==> src/rtl/ser_pkg.sv <==
// Shared types and defaults for the parallel-to-serial front end.
package ser_pkg;

   typedef enum logic {
      IDLE  = 1'b0,
      SHIFT = 1'b1
   } ser_state_t;

   localparam int unsigned SER_WIDTH_DEF = 8;

   function automatic int unsigned cnt_width(input int unsigned w);
      return (w > 1) ? $clog2(w) : 1;
   endfunction

endpackage

==> src/rtl/ser_hold_reg.sv <==
// One-entry holding register that parks the next word while the shifter is busy.
module ser_hold_reg
   import ser_pkg::*;
#(
   parameter int unsigned WIDTH = SER_WIDTH_DEF
) (
   input  logic             clk,
   input  logic             reset,
   input  logic             load,
   input  logic [WIDTH-1:0] load_data,
   input  logic             unload,
   output logic [WIDTH-1:0] data,
   output logic             full
);

   always_ff @(posedge clk or negedge reset) begin
      if (!reset) begin
         data <= '0;
         full <= 1'b0;
      end else if (unload) begin
         full <= 1'b0;
      end else if (load) begin
         data <= load_data;
         full <= 1'b1;
      end
   end

endmodule

==> src/rtl/bit_stream_serializer.sv <==
// Streams WIDTH-bit words out one bit per clock; a holding register keeps
// consecutive words contiguous on the serial line.
module bit_stream_serializer
   import ser_pkg::*;
#(
   parameter int unsigned WIDTH     = SER_WIDTH_DEF,
   parameter bit          MSB_FIRST = 1'b1,
   parameter bit          IDLE_BIT  = 1'b0
) (
   input  logic             clk,
   input  logic             reset,
   input  logic [WIDTH-1:0] s_data,
   input  logic             s_valid,
   output logic             s_ready,
   output logic             ser_bit,
   output logic             ser_valid,
   output logic             ser_last,
   output logic             busy
);

   localparam int unsigned     CW   = cnt_width(WIDTH);
   localparam logic [CW-1:0]   LAST = CW'(WIDTH - 1);

   ser_state_t       state;
   logic [WIDTH-1:0] sh;
   logic [CW-1:0]    cnt;
   logic [WIDTH-1:0] hold;
   logic             hold_full;
   logic             accept;
   logic             at_last;
   logic             hold_load;
   logic             hold_unload;
   logic [WIDTH-1:0] shifted;

   assign s_ready     = reset & ~hold_full;
   assign accept      = s_valid & s_ready;
   assign at_last     = (state == SHIFT) && (cnt == LAST);
   assign hold_load   = accept && (state == SHIFT) && !at_last;
   assign hold_unload = at_last && hold_full;
   assign shifted     = MSB_FIRST ? {sh[WIDTH-2:0], 1'b0} : {1'b0, sh[WIDTH-1:1]};

   ser_hold_reg #(
      .WIDTH (WIDTH)
   ) u_hold (
      .clk       (clk),
      .reset     (reset),
      .load      (hold_load),
      .load_data (s_data),
      .unload    (hold_unload),
      .data      (hold),
      .full      (hold_full)
   );

   always_ff @(posedge clk or negedge reset) begin
      if (!reset) begin
         state <= IDLE;
         sh    <= '0;
         cnt   <= '0;
      end else begin
         case (state)
            IDLE: begin
               if (accept) begin
                  sh    <= s_data;
                  cnt   <= '0;
                  state <= SHIFT;
               end
            end
            SHIFT: begin
               if (cnt == LAST) begin
                  cnt <= '0;
                  // A fresh word arriving on the last bit bypasses hold so no gap appears.
                  if (hold_full) begin
                     sh <= hold;
                  end else if (accept) begin
                     sh <= s_data;
                  end else begin
                     sh    <= '0;
                     state <= IDLE;
                  end
               end else begin
                  sh  <= shifted;
                  cnt <= cnt + CW'(1);
               end
            end
            default: state <= IDLE;
         endcase
      end
   end

   assign ser_valid = (state == SHIFT);
   assign ser_last  = at_last;
   assign busy      = (state == SHIFT) | hold_full;
   assign ser_bit   = ser_valid ? (MSB_FIRST ? sh[WIDTH-1] : sh[0]) : IDLE_BIT;

endmodule

==> config.mk <==
export PLATFORM = ihp-sg13g2
export DESIGN_NAME = bit_stream_serializer
export DESIGN_NICKNAME = d
export VERILOG_FILES = /design/src/rtl/ser_pkg.sv /design/src/rtl/ser_hold_reg.sv /design/src/rtl/bit_stream_serializer.sv
export SDC_FILE = /design/constraint.sdc
export NUM_CORES = 1
export LEC_CHECK = 0
export BUFFER_PORTS_ARGS = -buffer_cell sg13g2_buf_2
export CORE_AREA = 18 18 81 84
export DETAILED_ROUTE_END_ITERATION = 10
export DIE_AREA = 0 0 99 102
export PLACE_DENSITY_LB_ADDON = 0.1
export SLEW_MARGIN = 20
export SYNTH_ARGS = -nofsm -noshare
export SYNTH_HDL_FRONTEND = slang
export SYNTH_SLANG_ARGS = --single-unit
==> constraint.sdc <==
create_clock -name clk -period 2 [get_ports clk]
set_input_delay 0.4 -clock clk [delete_from_list [all_inputs] [get_ports clk]]
set_output_delay 0.4 -clock clk [all_outputs]
set_load 0.01 [all_outputs]
== Word level (Yosys, flattened, before mapping) ==
Index checks and enable logic that the tools add are counted.

* Output and inout port bits: 5
* Register bits after elaboration: 21
* Input port bits: 11
* Word-level logic and storage cells: 36

* Add/sub/neg operators: 1
* Reductions and logical operators: 7
* Multiplexer cells: 15
* Bitwise logic cells: 6
* Equality and inequality tests: 2

{| class="wikitable"
|+ Operators by type and width
! cell !! number
|-
| 8-bit two-way mux || 4
|-
| 8-bit one-hot mux with 2 select lines || 1
|-
| 1-bit two-way mux || 6
|-
| 3-bit two-way mux || 2
|-
| 3-bit one-hot mux with 2 select lines || 1
|-
| 1-bit logical AND || 4
|-
| 3-bit by 1-bit adder with 3-bit output (second input constant) || 1
|-
| 3-bit equality test (second input constant) || 1
|-
| 1-bit NOT || 3
|-
| 1-bit bitwise AND || 2
|-
| 2-bit inequality test (second input constant) || 1
|-
| 1-bit one-hot mux with 2 select lines || 1
|-
| 2-bit AND reduction || 1
|-
| 2-bit nonzero test || 1
|-
| 1-bit zero test || 1
|-
| 1-bit OR || 1
|}

== Depth between registers and ports, before layout ==
Gate-level depths: netlist (run 1).

* Depth in word-level cells: 7
* Mapped depth: 6
* Gate-level depth less buffers: 4

== Cells and area by module ==
From an unflattened synthesis (run 1), not the netlist that was laid out.

* Cell total of the unflattened synthesis: 101
* Area, all modules: 1946.5 µm²

{| class="wikitable"
|+ Modules (own cells, without submodules)
! module !! area each (µm²) !! cells each !! seq. area each (µm²) !! times used
|-
| bit_stream_serializer || 1309.7 || 80 || 587.9 || 1
|-
| ser_hold_reg || 636.9 || 21 || 440.9 || 1
|}

== Least setup slack after synthesis (run 1) ==
Ideal clock, no wire load.

* Path kind: in2reg
* From: input reset
* To: register u_hold.data[0]
* Cell stages on the path: 4
* Slack: 0.863 ns
* Data required time: 1.878 ns
* Arrival time: 1.015 ns
* Setup time: 0.122 ns
* Buffers on the path: 1
* Path through: nand3b_1 -> buf_4 -> nor3_2 -> mux2_1

* Cells in the longest elaborated chain, start to end: 5

{| class="wikitable"
|+ Ends and longest elaborated chain
! what !! line !! RTL
|-
| from (decl) || bit_stream_serializer.sv:11 || <nowiki>input logic reset,</nowiki>
|-
| 1-bit bitwise AND || bit_stream_serializer.sv:35 || <nowiki>assign s_ready = reset & ~hold_full;</nowiki>
|-
| 1-bit bitwise AND || bit_stream_serializer.sv:36 || <nowiki>assign accept = s_valid & s_ready;</nowiki>
|-
| 1-bit logical AND (2 in a row) || bit_stream_serializer.sv:38 || <nowiki>assign hold_load = accept && (state == SHIFT) && !at_last;</nowiki>
|-
| 2-bit AND reduction (no line) || -- ||
|-
| to (signal assigned) || ser_hold_reg.sv:23 || <nowiki>data <= load_data;</nowiki>
|-
| to (decl) || ser_hold_reg.sv:12 || <nowiki>output logic [WIDTH-1:0] data,</nowiki>
|}

Every way passes these cells.
A chain may end at the register's enable or synchronous reset.

== Worst setup path in the final report (run 1) ==
* From: register cnt[0]
* To: output ser_last

* Cells in the longest elaborated chain, start to end: 2

{| class="wikitable"
|+ Ends and longest elaborated chain
! what !! line !! RTL
|-
| from (decl) || bit_stream_serializer.sv:26 || <nowiki>logic [CW-1:0] cnt;</nowiki>
|-
| from (signal assigned) || bit_stream_serializer.sv:82 || <nowiki>cnt <= cnt + CW'(1);</nowiki>
|-
| 3-bit equality test || bit_stream_serializer.sv:37 || <nowiki>assign at_last = (state == SHIFT) && (cnt == LAST);</nowiki>
|-
| 1-bit logical AND || bit_stream_serializer.sv:37 ||
|-
| to (decl) || bit_stream_serializer.sv:17 || <nowiki>output logic ser_last,</nowiki>
|}

Every way passes these cells.

==> summary.md, run 1 <==
The run finished with clean final reports. For this run, the total global-route usage over all layers was measured as 5.02%. In this run the count of I/O pins placed on the die edge is 16. For the number of violations reported at the end of detailed-routing iteration 0, the log shows 58. The max-fanout violation count is 0, and the vias per cell is 6.44. Broken down by cell family, the worst path's largest delay share belongs to simple AND/OR/NAND/NOR gates. The largest total area in the synthesized netlist belongs to sg13g2_dfrbpq_1.

The register-to-register path setup slack came out at 0.59 ns. Critical register-to-register path startpoint: u_hold.full. The final number of setup-violating endpoints is 0.

For the count of endpoints failing hold in the final timing report, the log shows 0. After synthesis, the largest family of logic cells by area is multiplexers. Walking the worst path, the cells encountered are nand3_1 > nor2_1 > buf_2.

Of the synthesized area, sequential elements account for 52.8%. At the end of routability-driven placement, the weighted congestion stood at 0.455. The first global-routing pass estimated 5340 um of wire. Power spread over the standard cell area amounts to 680 nW/um2.

TritonCTS built the clock tree. The data arrival time of the worst path is 1.06 ns. The number of buffer and inverter stages on the critical path was 1.

OpenSTA, run right after detailed placement, puts the worst setup slack at 0.421 ns. When the netlist entered floorplanning its net count stood at 111. The area growth from synthesis to final layout works out to 10.4%.

STA puts the critical path data required time at 1.60 ns. The count of nets left with antenna violations once routing finished came out at 0. The worst setup path is captured at a primary output. Multiplexer share of the synthesized area: 14.9%.

The accumulated negative setup slack was 0 ns. The analysis attributes to cell leakage a power of 125 nW. Setup repair after global routing left no endpoint under its margin.

Global routing consumed, on the Metal2 layer, 12.5% of the routing resources. The post-route worst setup slack is 0.543 ns. The tools report the critical hold path startpoint as u_hold.data[5]. The floorplan step defined a die boundary enclosing 10,100 um2.

Entering global routing, the biggest net connects 9 pins. The number of max-slew violations in the final report came out at 0. Across the VDD grid, the largest voltage drop is 3380 uV.

In this run the post-CTS setup repair buffer count came out at 0. For the pin with the worst max-slew slack, the measured transition is 0.412 ns. By area the synthesized netlist is led by sg13g2_dfrbpq_1 53%, sg13g2_mux2_1 15%, sg13g2_o21ai_1 5.6%.

The area fraction of the dominant cell type after synthesis was 52.8%. Cell with the largest stage delay on the worst path: sg13g2_nand3_1. For the global routing Metal3 resource utilization, the log shows 8.03%. The tools report the number of design rule violations left after detail routing as 0. Kind of start point of the critical path: a register. The die boundary height works out to 102 um. For the total of warnings raised by yosys, the log shows 1. The via count of the first global-routing pass came out at 842. The routing layer with the top usage in global route was Metal2. In this run the critical register-to-register path is captured at sh[6]. Post-synthesis share of cell area spent on xor and xnor gates: 1.49%. The Metal4 demand-to-capacity share in global routing is 0%, and the post-synthesis instance area is 1950 um2.

Synthesis instantiated 21 different standard cells from the library. The run gives 230 as the number of inserted filler cells in the final layout. Buffers placed on the I/O ports in this run total 15. After clock tree synthesis, the clock-pin slew on the worst setup and hold paths is 0.07 ns.

The capture endpoint of the worst hold path was u_hold.data[5]. Synthesis handed over a netlist of 100 instances. The detailed-route wire length per cell is 26.6 um, and the worst-case reg-to-reg path depth is 6. Clock tree synthesis found a total of 21 sinks.

For this floorplan the total number of well-tap instances is 0. The worst max-slew margin expressed relative to the limit was 83.6%; the number of rows created at floorplan was 17. The share of the clock period used by the worst path after layout works out to 72.9%. For this run, the top clock speed supported by timing is 686 MHz. The type of the setup path with the least slack is reg -> out. The run gives 0.329 ns as the worst slack on hold paths. The fraction of the mapped netlist area in compound gates works out to 13.8%. The run gives 0 as the quantity of hold-fixing buffers added after cts. The routed design has 3350 um of wire. The tools report the cell at the root of the clock tree as sg13g2_buf_2. Summing the areas of all and, or, nand and nor instances in the mapped netlist gives 13.3% of the synthesized area. The count of state elements after synthesis is 21, and the total power is 1.46 mW.

The tools report the number of diodes added for antenna fixing as 0. The worst setup skew after layout is 0.0111 ns. The share of post-route cells with drive strength above 1 is 17.5%, and the number of detailed-routing iterations run before antenna repair is 4. The H-tree level count is 2, and the maximum buffer depth of the clock tree is 2. The synthesized area per cell was 19.5 um2. The critical path's largest stage delay is 0.33 ns, and the aggregate global routing overflow is 0. The run gives 5 as the number of clock buffers inserted by TritonCTS.

The detailed-route via count was 811; the starting utilization of the core area was 48.6%. The tools report the clock latency on the worst-skew pair as 0.20 ns. The routed design could run at a clock period as short as 1.46 ns.

The total area inside the core boundary comes to 4010 um2. Gates resized during post-CTS repair numbered 0. After legalization and detailed placement, the total HPWL measured 2510 um.

Max-cap violations in this run came to 0. The floorplan step set the die width to 99 um. The number of antenna violations at the first check in global routing was 0. The min-delay analysis places its worst path in the category reg -> reg.

In this run the worst path has a maximum fanout of 7. For this run, the leading register cell type out of synthesis is sg13g2_dfrbpq_1. The final-stage net count came out at 136. The cell count of the worst hold path works out to 1.
routing by layer:
metal | share of wire (%) | wire (um) | vias to the layer above
Metal3 | 45 | 1510 | 8
Metal4 | 0.39 | 13 | 0
Metal2 | 55 | 1830 | 373
Metal5 | 0 | 0 | -
Metal1 | - | - | 430
how the worst max path moves through the flow:
stage	startpoint	to	slack [ns]	depth (start not counted)
2_1_floorplan	reset	u_hold.data[0]	0.86	4
3_3_place_gp	reset	sh[4]	0.45	7
3_5_place_dp	reset	sh[6]	0.42	7
4_1_cts	cnt[0]	ser_last	0.54	3
5_1_grt	cnt[0]	ser_last	0.44	3
6_report	cnt[0]	ser_last	0.54	3
cells by family after synthesis:
group	Yosys count
flip-flops	21
XOR/XNOR	2
multiplexers	16
AO/OA/AOI/OAI	28
buffers and inverters	8
AND/OR/NAND/NOR	25
flip-flops by register name, summed over array words and instances, names as in the netlist:
register     count
u_hold.data      8
u_hold.full      1
ser_valid        1
cnt              3
sh               8
report_power, final:
group	internal, mW	switching [mW]
Combinational	0.202	0.195
Clock	0.0544	0.0914
Sequential	0.830	0.0895
Total	1.09	0.376
placed cells by master (no fill, tap or decap):
master / n
sg13g2_a21oi_1: 8
sg13g2_a22oi_1: 8
sg13g2_and2_1: 3
sg13g2_and3_1: 8
sg13g2_buf_1: 10
sg13g2_buf_2: 20
sg13g2_dfrbpq_1: 21
sg13g2_inv_1: 4
sg13g2_mux2_1: 16
sg13g2_nand2_1: 3
sg13g2_nand3_1: 4
sg13g2_nand3b_1: 1
sg13g2_nor2_1: 2
sg13g2_nor2_2: 1
sg13g2_nor2b_1: 1
sg13g2_nor3_2: 1
sg13g2_o21ai_1: 12
sg13g2_or2_1: 1
sg13g2_xnor2_1: 1
sg13g2_xor2_1: 1
worst register-to-register path, stage by stage (launching register included):
cell	delay, ns
sg13g2_dfrbpq_1	0.25
sg13g2_nand3b_1	0.30
sg13g2_buf_1	0.20
sg13g2_buf_1	0.16
sg13g2_nor2_2	0.18
sg13g2_a22oi_1	0.12
sg13g2_o21ai_1	0.07
cells in the mapped netlist (2+ instances only):
library cell      n
sg13g2_dfrbpq_1  21
sg13g2_mux2_1    16
sg13g2_o21ai_1   12
sg13g2_a21oi_1    8
sg13g2_a22oi_1    8
sg13g2_and3_1     8
sg13g2_buf_1      4
sg13g2_nand3_1    4
sg13g2_and2_1     3
sg13g2_nand2_1    3
sg13g2_buf_4      2
sg13g2_nor2_1     2
metrics by stage:
stage	util (%)	area [um2]	std cells
2_1_floorplan	-	1950	100
3_3_place_gp	52.1	2090	118
3_5_place_dp	52.1	2090	118
4_1_cts	53.7	2150	126
5_1_grt	53.7	2150	126
6_report	53.7	2150	126
layout make-up:
| cell class | instances | area, um2 | share of cell area, % |
|---|---|---|---|
| inverter | 1 | 5.44 | 0.253 |
| clock buffer | 5 | 45.4 | 2.11 |
| sequential | 21 | 1030 | 47.8 |
| timing repair buffer | 25 | 209 | 9.70 |
| clock inverter | 3 | 16.3 | 0.759 |
| multi-input combinational | 71 | 847 | 39.4 |
(Power assumes the default switching activity.)
==> run 2, diff against run 1 <==
Settings changed: ABC_AREA set to 1, CORE_AREA 18 18 81 84 to unset, CORE_MARGIN set to 18, CORE_UTILIZATION set to 51, DIE_AREA 0 0 99 102 to unset.
Clock period 2 ns to 1.4 ns, I/O delays scaled along.
==> summary.md, run 2 <==
The worst-case reg-to-reg path depth came out at 6 (unchanged). The min-delay analysis places its worst path in the category in -> reg. The total power density per cell area is 1020 nW/um2 (+51%), and the number of design rule violations left after detail routing is 0 (unchanged). TritonCTS built the clock tree. The run gives 221 (-3.9%) as the number of inserted filler cells in the final layout. The run gives 0 (unchanged) as the number of nets with antenna violations after routing. The run gives 0 (unchanged) as the post-CTS setup buffer count.

The tools report the accumulated negative setup slack as 0 ns (unchanged). The run gives 0 (unchanged) as the quantity of hold-fixing buffers added after cts. The die boundary height was 98.6 um (-3.3%); the number of distinct library cell variants in the gate-level netlist after synthesis was 15 (-29%).

The aggregate global routing overflow was 0 (unchanged); the die footprint was 9720 um2 (-3.8%). The max-fanout violation count was 0 (unchanged). The run gives 1030 um2 (unchanged) as the sequential cell area. The detailed-route wire length per cell came out at 22.2 um (-17%).

For the post-route worst setup slack, the log shows 0.110 ns (-0.432 ns). The post-CTS resize count is 0 (unchanged), and the number of antenna violations at the first check in global routing is 0 (unchanged). The tools report the worst supply voltage drop on vdd as 6390 uV (+89%). For the worst max-slew margin expressed relative to the limit, the log shows 89.2% (+5.7 points). Post-placement worst setup slack: 0.210 ns (-0.211 ns). The run finished with clean final reports.

The tools report the number of max-slew violations in the final report as 0 (unchanged). In this run the clock root is driven by a sg13g2_buf_2. Data arrival time of the worst path: 1.01 ns (-0.05 ns). By count the netlist is led by 31 x sg13g2_nand3_1, 21 x sg13g2_dfrbpq_1, 19 x sg13g2_nand2_1.

In the final layout, the registers with the most flip-flops are sh: 8 flops, u_hold.data: 8 flops, cnt: 3 flops. STA classifies the critical path endpoint as a primary output. The tools report the via count of the first global-routing pass as 1,027 (+22%).

The worst slack on hold paths is 0.251 ns (-0.0778 ns). The run gives 0 (unchanged) as the count of endpoints failing hold in the final timing report. For the number of nets in the synthesized netlist, the log shows 147 (+32%). The starting utilization of the core area is 53.3% (+4.7 points), and the horizontal die dimension is 98.6 um (-0.42%). The area growth from synthesis to final layout is 9.99%. The total of warnings raised by yosys came out at 1 (unchanged). The share of post-route cells with drive strength above 1 is 13.4% (-4.0 points), and the number of diodes added for antenna fixing is 0 (unchanged). Top-level port count: 16 (unchanged). For the wire length of the first global-routing pass, the log shows 6180 um (+16%). The run gives 2740 um (+9.1%) as the placed wire-length estimate after detailed placement. The number of cells after detailed placement was 156 (+32%); the H-tree level count was 2 (unchanged). The tools report the required time of the critical path as 1.12 ns (-0.48 ns). The library cell with the largest summed area after synthesis is sg13g2_dfrbpq_1. The clock input transition at the sequential cells of the worst setup and hold paths works out to 0.07 ns (about the same).

The run gives 0.00757 ns (-0.00356 ns) as the worst setup skew after layout. The type of the setup path with the least slack is reg -> out. The register area share after synthesis was 51.5% (-1.3 points). STA classifies the critical path startpoint as a register. The logs give 136 (+36%) for the post-synthesis cell count and 9 (unchanged) for the maximum number of pins on one net before global-route repair. The run gives 951 (+17%) as the detailed-route via count. In the layout the commonest cells are 31 x sg13g2_nand3_1, 21 x sg13g2_dfrbpq_1, 20 x sg13g2_buf_2. Derived from the worst setup path, the maximum achievable clock frequency is 775 MHz. The number of sinks handled by clock tree synthesis is 21 (unchanged).

For the total power, the log shows 2.25 mW (+54%). The clock latency on the worst-skew pair was 0.20 ns (about the same); the maximum buffer depth of the clock tree was 2 (unchanged). The total track usage was 6.03% (+1.0 points); the area inside the core boundary was 3740 um2 (-6.6%). For this run, the leading register cell type out of synthesis is sg13g2_dfrbpq_1.

Counting I/O delays and the setup requirement, the final critical path takes 1.29 ns. The filler-free cell count of the finished design was 164 (+30%); the share of the clock period used by the worst path after layout was 92.1%. Setup repair after global routing left no endpoint under its margin. The cell count of the worst hold path works out to 3 (+2). The count of state elements after synthesis is 21 (unchanged). The total wirelength of the detailed-routed design was 3640 um (+8.4%). The number of well taps came out at 0 (unchanged). Leaving out fill and tap cells, the most frequent cell in the layout is sg13g2_nand3_1. The measured slew at the worst slew-check pin is 0.270 ns (-0.143 ns), and the placer congestion estimate is 0.474 (+4.2%). The run gives 2200 um2 (+2.1%) as the post-layout instance area.

The number of violations of the max-capacitance limit is 0 (unchanged), and the synthesized area per cell is 14.7 um2 (-25%). The number of port buffers was 15 (unchanged); the number of rows created at floorplan was 16 (-1). The run gives 174 (+28%) as the final-stage net count. The tools report the total leakage power as 103 nW (-18%). The largest driver fanout on the critical path was 8 (+1). Yosys instantiated no cell more often than sg13g2_nand3_1.

For the post-synthesis instance area, the log shows 2000 um2 (+2.5%). The number of violations reported at the end of detailed-routing iteration 0 was 72 (+24%); the area fraction of the dominant cell type after synthesis was 51.5% (-1.3 points). For the final number of setup-violating endpoints, the log shows 0 (unchanged).

The run gives 5 (unchanged) as the number of clock buffers inserted by TritonCTS. Ranked by total cell area, the synthesized netlist is headed by sg13g2_dfrbpq_1 51%, sg13g2_nand3_1 14%, sg13g2_nand2_1 6.9%. For the area of placed instances, the log shows 2140 um2 (+2.2%). The tools report the number of detailed-routing iterations run before antenna repair as 4 (unchanged). Vias per cell: 5.80 (-9.9%). The tools report the multi-input logic area as 807 um2 (-4.7%). For the utilization of the core after routing, the log shows 58.7% (+5.0 points).
-- run 2: power breakdown --
group / total [mW] / switching, mW / internal [mW]
Clock: 0.213 / 0.135 / 0.0779
Combinational: 0.728 / 0.429 / 0.300
Sequential: 1.31 / 0.111 / 1.20
-- run 2: worst max-delay path, cell delays in order, from the launching register on --
cell and delay, ns:
sg13g2_dfrbpq_1 0.25, sg13g2_nand3_1 0.20, sg13g2_buf_1 0.19, sg13g2_nor2_1 0.08, sg13g2_buf_2 0.10
-- run 2: path summary, 6_finish.rpt --
| kind | start | endpoint | slack, ns |
|---|---|---|---|
| max | cnt[0] | ser_last | 0.11 |
| min | s_data[0] | u_hold.data[0] | 0.25 |
| max reg2reg | cnt[0] | sh[3] | 0.31 |
| min reg2reg | u_hold.data[4] | u_hold.data[4] | 0.30 |
| max in group asynchronous | reset | u_hold.data[7] | 0.59 |
| min in group asynchronous | reset | u_hold.data[1] | 0.51 |
-- run 2: final cells by class --
class	count	share of cell area (%)
Timing Repair Buffer	26	9.83
Sequential cell	21	46.8
Multi-Input combinational cell	94	36.7
Clock inverter	3	0.743
Inverter	15	3.80
Clock buffer	5	2.06
-- run 2: layer usage --
metal / GRT usage (%) / vias to the layer above / routed length, um
Metal1: - / 513 / -
Metal2: 15.3 / 420 / 1860
Metal3: 9.43 / 16 / 1660
Metal4: 0.155 / 2 / 111
Metal5: 0 / - / 2
-- run 2: cells by family after synthesis --
group	after synthesis	synth area share, %
buf+inv	21	8.08
flops	21	51.5
compound gates	16	7.27
simple gates	78	33.2
==> run 3, diff against run 2 <==
Settings changed: PLACE_DENSITY set to 0.81, PLACE_DENSITY_LB_ADDON 0.1 to unset, TNS_END_PERCENT set to 20.
==> summary.md, run 3 (synthesis gave the netlist of run 2 again) <==
The run finished with clean final reports. The category of cells accounting for the largest share of critical-path delay is flip-flops. The run gives 0 ns (unchanged) as the accumulated negative setup slack. The tools report the post-layout instance area as 2220 um2 (+0.99%). The number of rows created at floorplan was 16 (unchanged); the vias per cell was 5.74 (-1.1%).

For the filler-free cell count of the finished design, the log shows 167 (+1.8%). The tools report the number of design rule violations left after detail routing as 0 (unchanged). The worst supply voltage drop on vdd is 7660 uV (+20%), and the total power density per cell area is 1020 nW/um2 (-0.12%).

The run gives 71 (-1.4%) as the number of violations reported at the end of detailed-routing iteration 0. The tools report the number of well taps as 0 (unchanged). The number of detailed-routing iterations run before antenna repair is 4 (unchanged), and the clock input transition at the sequential cells of the worst setup and hold paths is 0.07 ns (about the same).

Area growth from synthesis to final layout: 11.1%. The utilization of the core after routing was 59.3% (+0.58 points); the sequential cell area was 1030 um2 (unchanged). Setup repair after global routing left no endpoint under its margin. The number of sinks handled by clock tree synthesis is 21 (unchanged), and the total leakage power is 100 nW (-2.4%). The largest driver fanout on the critical path is 6 (-2). Placed wire-length estimate after detailed placement: 2830 um (+3.4%). The maximum number of pins on one net before global-route repair was 9 (unchanged). The worst setup path is captured at a primary output. The tools report the worst slack on hold paths as 0.254 ns (+0.00318 ns). Maximum buffer depth of the clock tree: 2 (unchanged). The top-level port count came out at 16 (unchanged).

The cell at the root of the clock tree is sg13g2_buf_2. The worst-case reg-to-reg path depth works out to 7 (+1). The placer congestion estimate is 0.454 (-4.0%). The total power was 2.27 mW (+0.87%); the area inside the core boundary was 3740 um2 (unchanged).

The critical path's largest stage delay came out at 0.24 ns (about the same). Detailed-route wire length per cell: 22.1 um (-0.31%). The peak clock frequency supported by timing was 857 MHz (+11%). The library cells used most frequently in the layout, excluding fill and tap cells, are 31 x sg13g2_nand3_1, 21 x sg13g2_dfrbpq_1, 20 x sg13g2_buf_2. The total wirelength of the detailed-routed design came out at 3690 um (+1.5%). TritonCTS built the clock tree. The library cell used most frequently in the layout, excluding fill and tap cells, is sg13g2_nand3_1. The run gives 958 (+0.74%) as the detailed-route via count. The tools report the number of cells after detailed placement as 159 (+1.9%).

For the number of max-slew violations in the final report, the log shows 0 (unchanged). The post-placement worst setup slack was 0.276 ns (+0.0661 ns); the count of endpoints failing hold in the final timing report was 0 (unchanged). Post-CTS setup buffer count: 0 (unchanged). The cell with the largest stage delay on the worst path is sg13g2_dfrbpq_1. The H-tree level count is 2 (unchanged).

The number of clock buffers inserted by TritonCTS was 5 (unchanged); the final-stage net count was 177 (+1.7%). The worst setup path is launched from a register. The signal on the critical path passes through nand3_1 > buf_1 > nor2_1 > buf_2. The die boundary height came out at 98.6 um (unchanged). The measured slew at the worst slew-check pin came out at 0.286 ns (+0.0166 ns). The post-CTS resize count was 0 (unchanged); the number of port buffers was 15 (unchanged).

The clock period minus worst slack works out to 1.17 ns (-0.123 ns). The tools report the die footprint as 9720 um2 (unchanged). In the final layout, the registers with the most flip-flops are sh: 8 flops, u_hold.data: 8 flops, cnt: 3 flops.

The quantity of hold-fixing buffers added after cts came out at 0 (unchanged). The multi-input logic area came out at 807 um2 (unchanged). The via count of the first global-routing pass was 1,030 (+0.29%); the number of buffer and inverter stages on the critical path was 2 (unchanged). The path class of the tightest hold or removal check is in -> reg. The final number of setup-violating endpoints came out at 0 (unchanged). The type of the setup path with the least slack is reg -> out. Cell count of the worst hold path: 3 (unchanged). The run gives 6.27% (+0.24 points) as the total track usage. The critical path depth works out to 4 (unchanged). The number of antenna violations at the first check in global routing came out at 0 (unchanged). For the number of diodes added for antenna fixing, the log shows 0 (unchanged). The logs give 231 (+4.5%) for the number of inserted filler cells in the final layout and 0 (unchanged) for the max-fanout violation count.

For the worst max-slew margin expressed relative to the limit, the log shows 88.6% (-0.66 points). Aggregate global routing overflow: 0 (unchanged). The tools report the number of violations of the max-capacitance limit as 0 (unchanged). The clock latency on the worst-skew pair is 0.20 ns (about the same). The share of the clock period used by the worst path after layout was 83.4% (-8.8 points). The share of post-route cells with drive strength above 1 was 13.2% (-0.24 points).

The worst setup skew after layout was 0.0112 ns (+0.00367 ns); the starting utilization of the core area was 53.3% (unchanged). The area of placed instances is 2160 um2 (+1.0%), and the horizontal die dimension is 98.6 um (unchanged). The post-route worst setup slack is 0.233 ns (+0.123 ns), and the data arrival time of the worst path is 0.89 ns (-0.12 ns). The wire length of the first global-routing pass is 6410 um (+3.6%). The number of nets with antenna violations after routing is 0 (unchanged), and the required time of the critical path is 1.12 ns (about the same).
-- run 3: cell types whose count changed in the layout (fill, tap and decap cells not counted), sizes merged --
cell  delta
buf      +3
-- run 3: worst min-delay path, cell delays in order --
cell	delay, ns
sg13g2_buf_2	0.06
sg13g2_inv_1	0.03
sg13g2_o21ai_1	0.05
-- run 3: cell type report --
cell class / count / share of cell area [%]
Clock inverter: 3 / 0.736
Sequential cell: 21 / 46.4
Multi-Input combinational cell: 94 / 36.4
Timing Repair Buffer: 29 / 10.7
Inverter: 15 / 3.76
Clock buffer: 5 / 2.04
-- run 3: path summary, 6_finish.rpt --
kind                                start        endpoint  slack, ns
min                             s_data[0]  u_hold.data[0]       0.25
max                                cnt[0]        ser_last       0.23
max reg2reg                     ser_valid           sh[3]       0.33
min reg2reg                u_hold.data[5]  u_hold.data[5]       0.30
max in group asynchronous           reset           sh[6]       0.58
min in group asynchronous           reset  u_hold.data[0]       0.52
-- run 3: power by group --
group          internal, mW  switching [mW]  total, mW
clock network        0.0780           0.135      0.213
registers              1.20           0.112       1.31
logic                 0.308           0.439      0.747
-- run 3: routing by layer --
layer,vias up,GRT usage [%],routed length [um]
Metal1,516,-,-
Metal2,428,15.8,2000
Metal3,14,9.97,1590
Metal4,0,0,94
Metal5,-,0,0
